**src/rtl/sum_accum_pkg.sv**
```systemverilog
// Shared types and limit helpers for the windowed saturating accumulator.
package sum_accum_pkg;

    typedef enum logic [1:0] {
        IDLE  = 2'd0,
        ACCUM = 2'd1,
        DONE  = 2'd2
    } state_t;

    // Signed range limits for a w-bit accumulator, as 64-bit patterns (w <= 64).
    function automatic logic [63:0] acc_max(input int w);
        return (64'd1 << (w - 1)) - 64'd1;
    endfunction

    function automatic logic [63:0] acc_min(input int w);
        return ~64'd0 << (w - 1);
    endfunction

endpackage

```
**src/rtl/sum_accum_sat_add.sv**
```systemverilog
// Combinational saturating add: ACC_W-bit signed accumulator plus WIDTH-bit signed sample.
import sum_accum_pkg::*;

module sat_add #(
    parameter int ACC_W = 40,
    parameter int WIDTH = 32
) (
    input  logic [ACC_W-1:0] a,
    input  logic [WIDTH-1:0] b,
    output logic [ACC_W-1:0] sum,
    output logic             ovf
);
    localparam logic [ACC_W-1:0] MAX = ACC_W'(acc_max(ACC_W));
    localparam logic [ACC_W-1:0] MIN = ACC_W'(acc_min(ACC_W));

    logic [ACC_W:0] ext;

    assign ext = {a[ACC_W-1], a} + {{(ACC_W + 1 - WIDTH){b[WIDTH-1]}}, b};
    assign ovf = ext[ACC_W] ^ ext[ACC_W-1];

    // On overflow both operands share a sign, which the extra top bit still carries.
    always_comb begin
        sum = ext[ACC_W-1:0];
        if (ovf) sum = ext[ACC_W] ? MIN : MAX;
    end

endmodule

```
**src/rtl/sum_accum.sv**
```systemverilog
// Accumulates len valid samples into a saturating signed total, pulsing out_valid once per window.
import sum_accum_pkg::*;

module sum_accum #(
    parameter int WIDTH = 32,
    parameter int ACC_W = 40,
    parameter int LEN_W = 8
) (
    input  logic             clk,
    input  logic             reset,
    input  logic             start,
    input  logic [LEN_W-1:0] len,
    input  logic             in_valid,
    input  logic [WIDTH-1:0] in_data,
    output logic             busy,
    output logic             out_valid,
    output logic [ACC_W-1:0] out_sum,
    output logic             out_sat
);
    state_t           state;
    logic [LEN_W-1:0] cnt;
    logic [ACC_W-1:0] acc;
    logic             sat;
    logic [ACC_W-1:0] acc_nxt;
    logic             ovf;

    sat_add #(.ACC_W(ACC_W), .WIDTH(WIDTH)) u_add (
        .a   (acc),
        .b   (in_data),
        .sum (acc_nxt),
        .ovf (ovf)
    );

    always_ff @(posedge clk or posedge reset) begin
        if (reset) begin
            state     <= IDLE;
            cnt       <= '0;
            acc       <= '0;
            sat       <= 1'b0;
            busy      <= 1'b0;
            out_valid <= 1'b0;
            out_sum   <= '0;
            out_sat   <= 1'b0;
        end else begin
            out_valid <= 1'b0;
            case (state)
                IDLE: begin
                    if (start) begin
                        acc  <= '0;
                        sat  <= 1'b0;
                        cnt  <= len;
                        busy <= 1'b1;
                        if (len != '0) begin
                            state <= ACCUM;
                        end else begin
                            // Empty window still reports, with a zero total.
                            state     <= DONE;
                            out_valid <= 1'b1;
                            out_sum   <= '0;
                            out_sat   <= 1'b0;
                        end
                    end
                end
                ACCUM: begin
                    if (in_valid) begin
                        acc <= acc_nxt;
                        sat <= sat | ovf;
                        cnt <= cnt - LEN_W'(1);
                        if (cnt == LEN_W'(1)) begin
                            state     <= DONE;
                            out_valid <= 1'b1;
                            out_sum   <= acc_nxt;
                            out_sat   <= sat | ovf;
                        end
                    end
                end
                DONE: begin
                    state <= IDLE;
                    busy  <= 1'b0;
                end
                default: begin
                    state <= IDLE;
                    busy  <= 1'b0;
                end
            endcase
        end
    end

endmodule

```
**config.mk**
```make
export PLATFORM = asap7
export DESIGN_NAME = sum_accum
export DESIGN_NICKNAME = d
export VERILOG_FILES = /design/src/rtl/sum_accum_pkg.sv /design/src/rtl/sum_accum_sat_add.sv /design/src/rtl/sum_accum.sv
export SDC_FILE = /design/constraint.sdc
export NUM_CORES = 1
export LEC_CHECK = 0
export CAP_MARGIN = 20
export CORE_MARGIN = 1
export CORE_UTILIZATION = 55
export CORNER = BC
export CTS_BUF_LIST = BUFx2_ASAP7_75t_R
export DETAILED_ROUTE_END_ITERATION = 8
export DONT_BUFFER_PORTS = 1
export PLACE_DENSITY_LB_ADDON = 0.1
export SETUP_SLACK_MARGIN = 20.0
export SLEW_MARGIN = 20
export SYNTH_ARGS = -nofsm -noshare
export SYNTH_HDL_FRONTEND = slang
export SYNTH_HIERARCHICAL = 1
export SYNTH_MINIMUM_KEEP_SIZE = 0
export SYNTH_SLANG_ARGS = --single-unit
```
**constraint.sdc**
```tcl
# times in ps, capacitances in fF
create_clock -name clk -period 475 [get_ports clk]
set_input_delay 47.5 -clock clk [delete_from_list [all_inputs] [get_ports clk]]
set_output_delay 47.5 -clock clk [all_outputs]
set_load 2 [all_outputs]
```
# == Word-level counts from Yosys, hierarchy flattened ==
# Cells that the tools add are included.
# classes
addsub,2
eq_ne,6
mux,33
bitwise_logic,3
n_reduce_logical,7
# op_table
operator,count
two-way mux 40 bit,8
case mux 40 bit (2 select lines),2
adder 40 x 32 -> 41 bit,1
two-way mux 8 bit,2
case mux 8 bit (2 select lines),1
two-way mux 1 bit,11
== test 8 x 1 -> 1 bit (second input constant),1
two-way mux 2 bit,4
inequality test 2 bit (second input constant),4
case mux 1 bit (2 select lines),4
nonzero test 8 bit,1
subtractor 8 x 1 -> 8 bit (second input constant),1
AND reduction 3 bit,2
AND reduction 5 bit,1
case mux 2 bit (2 select lines),1
== test 2 x 1 -> 1 bit (second input constant),1
logical NOT 2 bit,1
AND reduction 2 bit,1
nonzero test 2 bit,1
NOT 1 bit,1
OR 1 bit,1
bitwise XOR 1 bit,1
# totals
ff_bits,94
in_bits,44
out_inout_bits,43
wordCells,59

# == Depth between registers and ports, before layout ==
# Gate-level depths: netlist of run 1.
# depth
word_depth,6
depth_mapped,18
depth_no_buf,15

# == Cells and area by module ==
# Netlist of run 1, hierarchy kept.
# by_module_without_submodules
mod,instances,cells_per_inst,area_each_um2,seq_area_each_um2
sum_accum,1,446,66.324,35.634
sat_add,1,424,47.822,0.000

# == Least setup slack after synthesis of run 1 ==
# OpenSTA, ideal clock, no wires.
# synth_path
path_kind,reg-to-reg
from,register acc[8]
to,register out_sum[1]
setup_ps,5.2
arrival_ps,405.4
required_time_ps,469.8
slack_ps,64.4
path_stages_with_launch,19
n_path_buf,3
synth_period_minus_slack_ps,410.6
cell_sequence,DFFASRHQNx1 > INVx1 > BUFx4f > XOR2x2 > AND4x1 > AO221x1 > AOI21x1 > OAI21x1 > AO21x1 > AO21x1 > AO32x1 > INVx1 > FAx1 > BUFx6f > AND2x2 > BUFx2 > OA21x2 > OA211x2 > AO21x2
# synth_via
elab_chain_len,6
elab_cells_between_ends,7
# synth_rtl
element,line_no,text
start: declaration,sum_accum.sv:22,logic [ACC_W-1:0] acc;
start signal: assignment,sum_accum.sv:66,acc <= acc_nxt;
adder 40 x 32 -> 41 bit (*),sum_accum_sat_add.sv:18,"assign ext = {a[ACC_W-1], a} + {{(ACC_W + 1 - WIDTH){b[WIDTH-1]}}, b};"
two-way mux 40 bit or bitwise XOR 1 bit (tied branches),"sum_accum_sat_add.sv:24, sum_accum_sat_add.sv:19",
two-way mux 40 bit (*),sum_accum_sat_add.sv:24,if (ovf) sum = ext[ACC_W] ? MIN : MAX;
net acc_nxt[1],sum_accum.sv:24,logic [ACC_W-1:0] acc_nxt;
two-way mux 40 bit (*),sum_accum.sv:69,if (cnt == LEN_W'(1)) begin
two-way mux 40 bit (*),sum_accum.sv:65,if (in_valid) begin
case mux 40 bit (2 select lines) (*),sum_accum.sv:46,case (state)
end signal: assignment,sum_accum.sv:72,out_sum <= acc_nxt;
end: declaration,sum_accum.sv:17,"output logic [ACC_W-1:0] out_sum,"
# The timed path passes the listed nets; every way through them passes the cells marked *. The select of a mux whose other input is x is not followed.
# A chain may end at the register's enable or synchronous reset.

# == Worst setup path after layout of run 1 ==
# layout_path
from,register acc[8]
to,register out_sum[17]
# The elaborated chain is that of the path after synthesis.

==> metrics, run 1 <==
Max-slew headroom=0.4152; worst vdd ir=0.004314 V; area grow syn2layout=5.505%; slowest cell on the critical path=FAx1; Mapped Cells=870; largest net degree at the start of global routing=55; total iterations of the first detailed-routing run=4; signal arrival time at the worst endpoint=489 ps; Min-Delay Path Class=input pin to flop; CTS buffer count=9; synthesized cell area=114.1 µm²; final worst setup slack=40.34 ps; drt via density=8.189; internal power=1.366 mW; Worst Path Buf+Inv=2; Die X=16.41 µm; Setup crit start kind=flop; ANT cells=0; Antenna Nets Post-Route=0; Place WS=34.61 ps; final WL=2.518 mm; clock power share=0.070; DP Wirelength=1.785 mm; Leakage Power=70.35 nW; Synth cell types=48; GR Util All Layers=0.1125; final setup TNS=0 ps; vias in the first global route=7613; worst-path fanout max=31; Reg clk slew, reported paths=41 ps; I/O pins=87; share of post-route cells with drive strength above 1=0.3713; Final Core Density=0.5859; Logic pwr share=0.723; Reg area=35.63 µm²; final setup fails=0; fill count=1116; dpl cells=1018; CP Capture Type=flop; first-pass GRT wire length=3.909 mm; M4 wire length=286 µm; RSZ-0062 raised after global routing=no; Iter 0 DRT Violations=184; M3 wire len=1.222 mm; sequential area share after synthesis=0.3122; clk sinks=94; Nets=981; CTS root buffer=BUFx2; row count=53; Final Hold Viols=0; CP peak stage delay=58 ps; part of the cycle the worst path needs=0.9151; Fin Clk Skew=7.173 ps; total congestion overflow=0; family with the most delay on the worst path=compound AO/OA/AOI/OAI gates; synthesis-stage register bit count=94; Post-DP Area=117.3 µm²; die height=16.41 µm; vias=8566; hold_ws=8.608 ps; Final GP Congestion=0.5862; CTS tree=done; P_sw=1.031 mW; clock latency at the later pin of the worst-skew pair=55 ps; drt drc=0; design area=120.4 µm²; crit path kind=flop to flop; Sw Ratio=0.4300; PortBufs=0; warnings from Yosys=33; cell mode on critical path=AO21x1; Power Total=2.397 mW; Syn Area/Cell=0.1312 µm²; Slew Viols, Final=0; # Max-Cap Violations=0; post-layout min period=434.7 ps; CP cell instances=INVx1 > XOR2x2 > AND4x1 > AO221x1 > AOI21x1 > OAI21x1 > AO21x1 > AO21x1 > AO32x1 > INVx1 > FAx1 > OR2x6 > AO21x1 > OA211x2 > AO21x2; Post-synth top flop=DFFASRHQNx1; H-tree Lvls=3; Die Area=269.2 µm²; Power Density=19900 nW/µm²; FFs w/ async S/R, synth=1.000; clock tree buffer depth=2; wire per inst=2.407 µm; Core Box Area=205.5 µm²; Flop pwr share=0.208; Starting Density=0.5553; Fmax=2301 MHz; Worst Path Required=529 ps; multi-input logic area=68.99 µm²; final cell count without fillers=1046; worst slew pin tran=187.1 ps; WL M2=925 µm; status=finished, final reports clean
[power groups by stage]
stage / Clock [mW] / Combinational [mW] / Sequential, mW
2_1_floorplan: 0 / 1.62 / 0.494
3_3_place_gp: 0 / 1.70 / 0.505
3_5_place_dp: 0 / 1.71 / 0.507
4_1_cts: 0.168 / 1.72 / 0.498
5_1_grt: 0.177 / 1.80 / 0.503
6_report: 0.167 / 1.73 / 0.498
[per-layer routing]
layer  vias to the layer above  global-route usage  share of wire
M7                           -                   0              0
M6                           0                   0              0
M5                           0             0.02467          0.033
M4                          76             0.03367           0.11
M3                         597              0.2277           0.49
M2                        4780              0.2636           0.37
M1                        3113                   -              -
[kinds of logic (layout without fill, tap and decap cells)]
kind of cell               Yosys count  after routing  share of synthesized area
AOI/OAI and AO/OA                  292            292                     0.2810
and+or+nand+nor                    205            205                     0.1719
buffers and inverters              166            143                    0.08456
DFF                                 94             94                     0.3122
xor gates and xnor gates            74             74                     0.1050
adders and majority gates           38             38                    0.04496
other                                1             94                  0.0003832
[placed cells by master, fill, tap and decap left out, types with 3 or more instances in the layout]
cell,n
XNOR2x2,19
OA21x2,28
XNOR2x1,6
OR4x1,8
AO21x2,42
OA22x2,4
AO32x1,7
AOI211x1,3
BUFx2,20
INVx1,105
AO21x1,108
AND5x1,3
AOI22x1,3
AND2x2,50
NAND2x1,16
AND4x1,53
AO31x2,5
AND3x1,32
DFFASRHQNx1,94
TIEHIx1,94
AOI21x1,6
CKINVDCx6p67,3
BUFx3,8
MAJx2,36
NOR2x1,11
OAI21x1,4
OR3x1,8
AO22x1,3
AOI221x1,4
OA211x2,55
XOR2x2,47
OR2x2,14
OAI22x1,5
AO221x1,10
[path summary, 6_finish.rpt]
check                                   start  slack (ps)  cells past startpoint                 endpoint
max                        acc[8]$_DFFE_PP0P_          40                     15  out_sum[17]$_DFFE_PP0P_
min                                  in_valid           9                      2      acc[39]$_DFFE_PP0P_
max reg2reg                acc[8]$_DFFE_PP0P_          40                     15  out_sum[17]$_DFFE_PP0P_
min reg2reg                cnt[4]$_DFFE_PP0P_          43                      1       cnt[4]$_DFFE_PP0P_
max in group asynchronous               reset         355                      2       acc[9]$_DFFE_PP0P_
min in group asynchronous               reset          12                      1  out_sum[34]$_DFFE_PP0P_
[cell usage after synthesis, types with 3 or more instances]
master | n | area share
NOR2x1 | 11 | 0.0084
OR2x2 | 15 | 0.011
XOR2x2 | 47 | 0.066
AND5x1 | 3 | 0.0031
INVx1 | 106 | 0.041
AOI21x1 | 6 | 0.0061
MAJx2 | 36 | 0.041
DFFASRHQNx1 | 94 | 0.31
XNOR2x2 | 19 | 0.027
OA211x2 | 55 | 0.056
AO32x1 | 7 | 0.0072
AO221x1 | 10 | 0.013
AOI221x1 | 4 | 0.0072
AO21x2 | 42 | 0.038
NAND2x1 | 16 | 0.012
OR4x1 | 8 | 0.0072
BUFx2 | 43 | 0.027
OA21x2 | 28 | 0.025
AOI211x1 | 3 | 0.0046
AND4x1 | 53 | 0.047
AND3x1 | 32 | 0.025
AO22x1 | 3 | 0.0034
BUFx3 | 9 | 0.0069
OR3x1 | 8 | 0.0061
OA22x2 | 4 | 0.0051
AO31x2 | 5 | 0.010
OAI21x1 | 4 | 0.0041
AO21x1 | 108 | 0.083
OAI22x1 | 5 | 0.0064
AND2x2 | 51 | 0.039
AOI22x1 | 3 | 0.0038
XNOR2x1 | 6 | 0.0092
BUFx6f | 6 | 0.0077
[registers in the layout, summed over array words and instances (netlist names)]
signal     count
acc           40
out_sum       40
busy           1
cnt            8
out_valid      1
sat            1
state          2
out_sat        1
[timing repair]
action | in CTS | in global routing
resized for setup | 0 | 4
setup buffers | 0 | 1
endpoints found under the setup margin | 0 | 43
endpoints found under the hold margin | 6 | 5
hold buffers | 6 | 5
[final cells by class]
class	count	area share
Tap cell	106	0.02567
Clock buffer	9	0.005448
Clock inverter	7	0.01174
Sequential cell	94	0.2959
Timing Repair Buffer	21	0.01562
Multi-Input combinational cell	609	0.5729
Inverter	106	0.03862
Tie cell	94	0.03414
No activity file was read; power rests on OpenSTA's default activity.
==> run 2, diff against run 1 <==
--- a/config.mk
+++ b/config.mk
@@ -7,7 +7,7 @@
 export LEC_CHECK = 0
 export CAP_MARGIN = 20
 export CORE_MARGIN = 1
-export CORE_UTILIZATION = 55
+export CORE_UTILIZATION = 66
 export CORNER = BC
 export CTS_BUF_LIST = BUFx2_ASAP7_75t_R
 export DETAILED_ROUTE_END_ITERATION = 8
==> run 2 against run 1 <==
Net effect: worst setup slack worse by 3.9 ps; hold slack worse by 4.7 ps; utilization is 11 points higher; final cell count is 1.6% lower; highest routed layer unchanged; sequential cell count stayed put; non-clock buffer count is 7 lower.
==> metrics, run 2 (same netlist as run 1, synthesis figures left out) <==
Power Density=19960 nW/µm² (was 19900 nW/µm²); # Max-Cap Violations=0 (unchanged); Setup crit start kind=flop (unchanged); row count=48 (was 53); WHS Path Cells=2 (unchanged); Nets=974 (was 981); final setup TNS=0 ps (unchanged); signal arrival time at the worst endpoint=488 ps (was 489 ps); most common cell after layout, fill and taps aside=AO21x1 (unchanged); worst slew pin tran=212.9 ps (was 187.1 ps); first-pass GRT wire length=3.831 mm (was 3.909 mm); hold_ws=3.949 ps (was 8.608 ps); CTS buffer count=9 (unchanged); Logic pwr share=0.728 (was 0.723); clock power share=0.062 (was 0.070); worst-path fanout max=31 (unchanged); Leakage Power=69.81 nW (was 70.35 nW); Core Box Area=170.1 µm² (was 205.5 µm²); Sw Ratio=0.4281 (was 0.4300); Slew Viols, Final=0 (unchanged); RSZ-0062 raised after global routing=no (unchanged); Iter 0 DRT Violations=250 (was 184); post-layout min period=438.6 ps (was 434.7 ps); ANT cells=0 (unchanged); Min-Delay Path Class=input pin to flop (unchanged); CP Capture Type=flop (unchanged); Die X=15.15 µm (was 16.41 µm); most frequent cells in the layout=AO21x1 (108), INVx1 (105), DFFASRHQNx1 (94), TIEHIx1 (94), OA211x2 (55) (unchanged); Post-CTS Setup Bufs=0 (unchanged); DP Wirelength=1.721 mm (was 1.785 mm); Die Area=229.6 µm² (was 269.2 µm²); CTS root buffer=BUFx2 (unchanged); final setup fails=0 (unchanged); Largest regs=acc (40), out_sum (40), cnt (8) (unchanged); clk sinks=94 (unchanged); I/O pins=87 (unchanged); PortBufs=0 (unchanged); Final Hold Viols=0 (unchanged); clock latency at the later pin of the worst-skew pair=54 ps (was 55 ps); total iterations of the first detailed-routing run=4 (unchanged); vias=8611 (was 8566); Worst Path Required=525 ps (was 529 ps); largest net degree at the start of global routing=59 (was 55); part of the cycle the worst path needs=0.9233 (was 0.9151); vias in the first global route=7784 (was 7613); Max-slew headroom=0.3348 (was 0.4152); area grow syn2layout=4.061% (was 5.505%); CTS tree=done (unchanged); wire per inst=2.344 µm (was 2.407 µm); Final GP Congestion=0.5743 (was 0.5862); internal power=1.356 mW (was 1.366 mW); drt drc=0 (unchanged); Fin Clk Skew=7.659 ps (was 7.173 ps); GR Util All Layers=0.1276 (was 0.1125); drt via density=8.368 (was 8.189); status=finished, final reports clean (unchanged); Post-DP Area=117.0 µm² (was 117.3 µm²); Power Total=2.371 mW (was 2.397 mW); H-tree Lvls=3 (unchanged); P_sw=1.015 mW (was 1.031 mW); Starting Density=0.6712 (was 0.5553); die height=15.15 µm (was 16.41 µm); worst vdd ir=0.004538 V (was 0.004314 V); total congestion overflow=0 (unchanged); Flop pwr share=0.210 (was 0.208); Reg clk slew, reported paths=37 ps (was 41 ps); final WL=2.412 mm (was 2.518 mm); design area=118.8 µm² (was 120.4 µm²); clock tree buffer depth=2 (unchanged); crit path kind=flop to flop (unchanged); Antenna Nets Post-Route=0 (unchanged); share of post-route cells with drive strength above 1=0.3666 (was 0.3713); Fmax=2280 MHz (was 2301 MHz); R2R depth=15 (unchanged)
[run 2: cell count changes in the layout (fill, tap and decap cells not counted), moves of 2 or more]
cell / previous run / this run
BUFx2: 20 / 14
CKINVDCx6p67: 3 / 0
BUFx10: 0 / 2
INVx2: 1 / 3
[run 2: layout make-up]
type                            instances  area, µm²
Multi-Input combinational cell        609      68.96
Fill cell                             933      51.28
Sequential cell                        94      35.63
Inverter                              106      4.651
Tie cell                               94      4.112
Tap cell                               96      2.799
Timing Repair Buffer                   14      1.385
Clock buffer                            9     0.6561
Clock inverter                          7     0.5832
[run 2: timing repair]
item | 4_1_cts | 5_1_grt
hold buffers | 5 | 0
endpoints found under the setup margin | 0 | 28
endpoints found under the hold margin | 5 | 0
resized for setup | 0 | 3
[run 2: path summary, 6_finish.rpt]
check                              startpoint  slack, ps                 endpoint
min in group asynchronous               reset          6  out_sum[36]$_DFFE_PP0P_
min reg2reg                cnt[4]$_DFFE_PP0P_         44       cnt[4]$_DFFE_PP0P_
max                        acc[8]$_DFFE_PP0P_         36  out_sum[22]$_DFFE_PP0P_
max in group asynchronous               reset        367  out_sum[18]$_DFFE_PP0P_
max reg2reg                acc[8]$_DFFE_PP0P_         36  out_sum[22]$_DFFE_PP0P_
min                                     start          4         busy$_DFFE_PP0P_
[run 2: power by group through the flow]
stage                     Sequential (mW)  Combinational [mW]  Clock (mW)
after floorplan                     0.494                1.62           0
after global placement              0.505                1.69           0
after detailed placement            0.507                1.70           0
after CTS                           0.498                1.71       0.147
after global routing                0.505                1.79       0.156
final                               0.499                1.73       0.147
[run 2: per-stage QoR]
stage | setup WS [ps] | util | instances
final | 36.45 | 0.6985 | 1029
after global routing | 24.30 | 0.6985 | 1029
after CTS | 34.02 | 0.6976 | 1029
after detailed placement | 40.92 | 0.6882 | 1008
after global placement | 45.80 | 0.6858 | 1006
after floorplan | 64.43 | - | 963
[run 2: critical path: stages, from the launching register on]
cell and delay, ps:
DFFASRHQNx1 46, INVx1 26, XOR2x2 41, AND4x1 26, AO221x1 22, AOI21x1 13, OAI21x1 18, AO21x1 20
AO21x1 19, AO32x1 19, INVx1 9, FAx1 60, OR2x6 38, AO21x1 24, OA211x2 26, AO21x2 19
[run 2: layer usage]
layer | GRT usage | wire [µm] | part of all wire | vias to the layer above
M7 | 0 | 0 | 0 | -
M6 | 0 | 0 | 0 | 0
M5 | 0.03788 | 100 | 0.041 | 0
M4 | 0.04226 | 336 | 0.14 | 89
M3 | 0.2649 | 1201 | 0.50 | 691
M2 | 0.2781 | 774 | 0.32 | 4733
M1 | - | - | - | 3098
==> run 3, diff against run 2 <==
--- a/config.mk
+++ b/config.mk
@@ -6,8 +6,8 @@
 export NUM_CORES = 1
 export LEC_CHECK = 0
 export CAP_MARGIN = 20
-export CORE_MARGIN = 1
-export CORE_UTILIZATION = 66
+export CORE_MARGIN = 1.2
+export CORE_UTILIZATION = 59
 export CORNER = BC
 export CTS_BUF_LIST = BUFx2_ASAP7_75t_R
 export DETAILED_ROUTE_END_ITERATION = 8
==> constraint.sdc (replaced) <==
# times in ps, capacitances in fF
create_clock -name clk -period 390 [get_ports clk]
set_input_delay 39 -clock clk [delete_from_list [all_inputs] [get_ports clk]]
set_output_delay 39 -clock clk [all_outputs]
set_load 2 [all_outputs]
==> run 3 against run 2 <==
Net effect: the run now ends with hold timing unresolved; critical path depth grew 2; register-to-register slack worse by 24 ps; routed wire length is 12% higher; first-iteration DRC count decreased by 7.6%; clock-buffer cell count stayed put; fmax rose by 16%; sequential power up 22%; die area up 16%; combinational power up 39%; global-route usage down 0.74 points.
==> metrics, run 3 (same netlist as run 1, synthesis figures left out) <==
status=finished with violations (was finished, final reports clean); failing checks=hold timing; Worst Path Required=442 ps (was 525 ps); worst slew pin tran=165.6 ps (was 212.9 ps); total congestion overflow=0 (unchanged); I/O pins=87 (unchanged); fill count=1020 (was 933); Final Hold Viols=1 (was 0); Power Density=25020 nW/µm² (was 19960 nW/µm²); drt drc=0 (unchanged); Largest regs=acc (40), out_sum (40), cnt (8) (unchanged); worst-path fanout max=5 (was 31); row count=50 (was 48); CP Capture Type=flop (unchanged); vias=9249 (was 8611); Reg area=35.63 µm² (unchanged); Starting Density=0.6116 (was 0.6712); ANT cells=0 (unchanged); Setup crit start kind=flop (unchanged); H-tree Lvls=3 (unchanged); final worst setup slack=12.66 ps (was 36.45 ps); final cell count without fillers=1123 (was 1029); part of the cycle the worst path needs=0.9675 (was 0.9233); post-layout min period=377.3 ps (was 438.6 ps); Final GP Congestion=0.5710 (was 0.5743); wire per inst=2.404 µm (was 2.344 µm); worst vdd ir=0.005715 V (was 0.004538 V); Fin Clk Skew=7.516 ps (was 7.659 ps); final setup fails=0 (unchanged); Die X=16.31 µm (was 15.15 µm); drt via density=8.236 (was 8.368); Slew Viols, Final=0 (unchanged); Power Total=3.208 mW (was 2.371 mW); final WL=2.700 mm (was 2.412 mm); clock latency at the later pin of the worst-skew pair=56 ps (was 54 ps); Leakage Power=77.26 nW (was 69.81 nW); GR Util All Layers=0.1201 (was 0.1276); CTS tree=done (unchanged); crit path kind=flop to flop (unchanged); hold_ws=-0.1137 ps (was 3.949 ps); clk sinks=94 (unchanged); most frequent cells in the layout=AO21x1 (108), INVx1 (100), DFFASRHQNx1 (94), TIEHIx1 (94), BUFx3 (74) (was AO21x1 (108), INVx1 (105), DFFASRHQNx1 (94), TIEHIx1 (94), OA211x2 (55)); Iter 0 DRT Violations=231 (was 250); total iterations of the first detailed-routing run=4 (unchanged); Core Box Area=186.6 µm² (was 170.1 µm²); # Max-Cap Violations=0 (unchanged); clock tree buffer depth=2 (unchanged); PortBufs=0 (unchanged); vias in the first global route=8021 (was 7784); CTS root buffer=BUFx2 (unchanged); Reg clk slew, reported paths=42 ps (was 37 ps); Nets=1064 (was 974); Place WS=-12.88 ps (was 40.92 ps); area grow syn2layout=12.33% (was 4.061%); die height=16.31 µm (was 15.15 µm); Max-slew headroom=0.4826 (was 0.3348); CTS buffer count=9 (unchanged); Antenna Nets Post-Route=0 (unchanged); signal arrival time at the worst endpoint=429 ps (was 488 ps); largest net degree at the start of global routing=95 (was 59); first-pass GRT wire length=4.113 mm (was 3.831 mm); Fmax=2650 MHz (was 2280 MHz); Die Area=266.0 µm² (was 229.6 µm²); share of post-route cells with drive strength above 1=0.4272 (was 0.3666); Min-Delay Path Class=input pin to asynchronous set/reset pin (was input pin to flop); RSZ-0062 raised after global routing=yes (was no); multi-input logic area=69.49 µm² (was 68.96 µm²); most common cell after layout, fill and taps aside=AO21x1 (unchanged); DP Wirelength=1.846 mm (was 1.721 mm); dpl cells=1074 (was 1008)
-- run 3: stage by stage --
| stage | instance area [µm²] | setup TNS (ps) | utilization | hold slack [ps] |
|---|---|---|---|---|
| finish | 128.2 | 0 | 0.6870 | -0.1137 |
| global route | 128.2 | 0 | 0.6870 | 0.6543 |
| CTS | 127.1 | 0 | 0.6809 | 0.1673 |
| detailed placement | 122.6 | -607.2 | 0.6571 | 42.32 |
| global placement | 122.6 | -83.23 | 0.6571 | 42.09 |
| floorplan | 118.6 | -660.9 | - | 40.88 |
-- run 3: area by class of cell --
class | count | area share
Clock inverter | 7 | 0.01012
Sequential cell | 94 | 0.2779
Tap cell | 100 | 0.02274
Timing Repair Buffer | 101 | 0.07323
Clock buffer | 9 | 0.005117
Tie cell | 94 | 0.03207
Multi-Input combinational cell | 612 | 0.5420
Inverter | 106 | 0.03684
-- run 3: power breakdown --
part           total, mW  leakage, nW  internal (mW)  switching [mW]
clock              0.193        0.907         0.0471           0.146
sequential         0.609         10.4          0.535          0.0745
combinational       2.41         66.0           1.30            1.11
total               3.21         77.3           1.88            1.33
-- run 3: final timing paths --
path,from,cells after the start,slack [ps],endpoint
worst max-delay path,acc[11]$_DFFE_PP0P_,17,13,out_sum[10]$_DFFE_PP0P_
worst min-delay path,reset,3,-0.1,out_sum[33]$_DFFE_PP0P_
worst max register to register,acc[11]$_DFFE_PP0P_,17,13,out_sum[10]$_DFFE_PP0P_
worst min register to register,cnt[4]$_DFFE_PP0P_,1,43,cnt[4]$_DFFE_PP0P_
max in group asynchronous,reset,3,331,acc[8]$_DFFE_PP0P_
min in group clk,start,3,5,sat$_DFFE_PP0P_
-- run 3: routing by layer --
| metal | GRT usage | routed length [µm] | part of all wire |
|---|---|---|---|
| M2 | 0.2715 | 910 | 0.34 |
| M3 | 0.2488 | 1332 | 0.49 |
| M4 | 0.03677 | 369 | 0.14 |
| M5 | 0.02717 | 88 | 0.033 |
| M6 | 0 | 0 | 0 |
| M7 | 0 | 0 | 0 |
-- run 3: timing repair --
action | CTS | global route
setup buffers | 4 | 4
gates resized for setup | 11 | 10
setup endpoints to repair | 80 | 67
pin swaps | 6 | 30
gates cloned | 5 | 1
hold endpoints to repair | 19 | 1
hold buffers | 17 | 1
-- run 3: critical path, stage by stage, from the launching register on --
cell and delay (ps):
DFFASRHQNx1 49, INVx2 10, AND2x4 14, MAJx2 20, AO32x1 27, AOI221x1 16, OAI21x1 13, AO21x1 19
AO21x1 18, AO32x1 21, INVx1 10, FAx1 32, BUFx3 20, OR2x6 24, BUFx6f 17, AO21x1 17
OA211x2 26, AO21x2 18
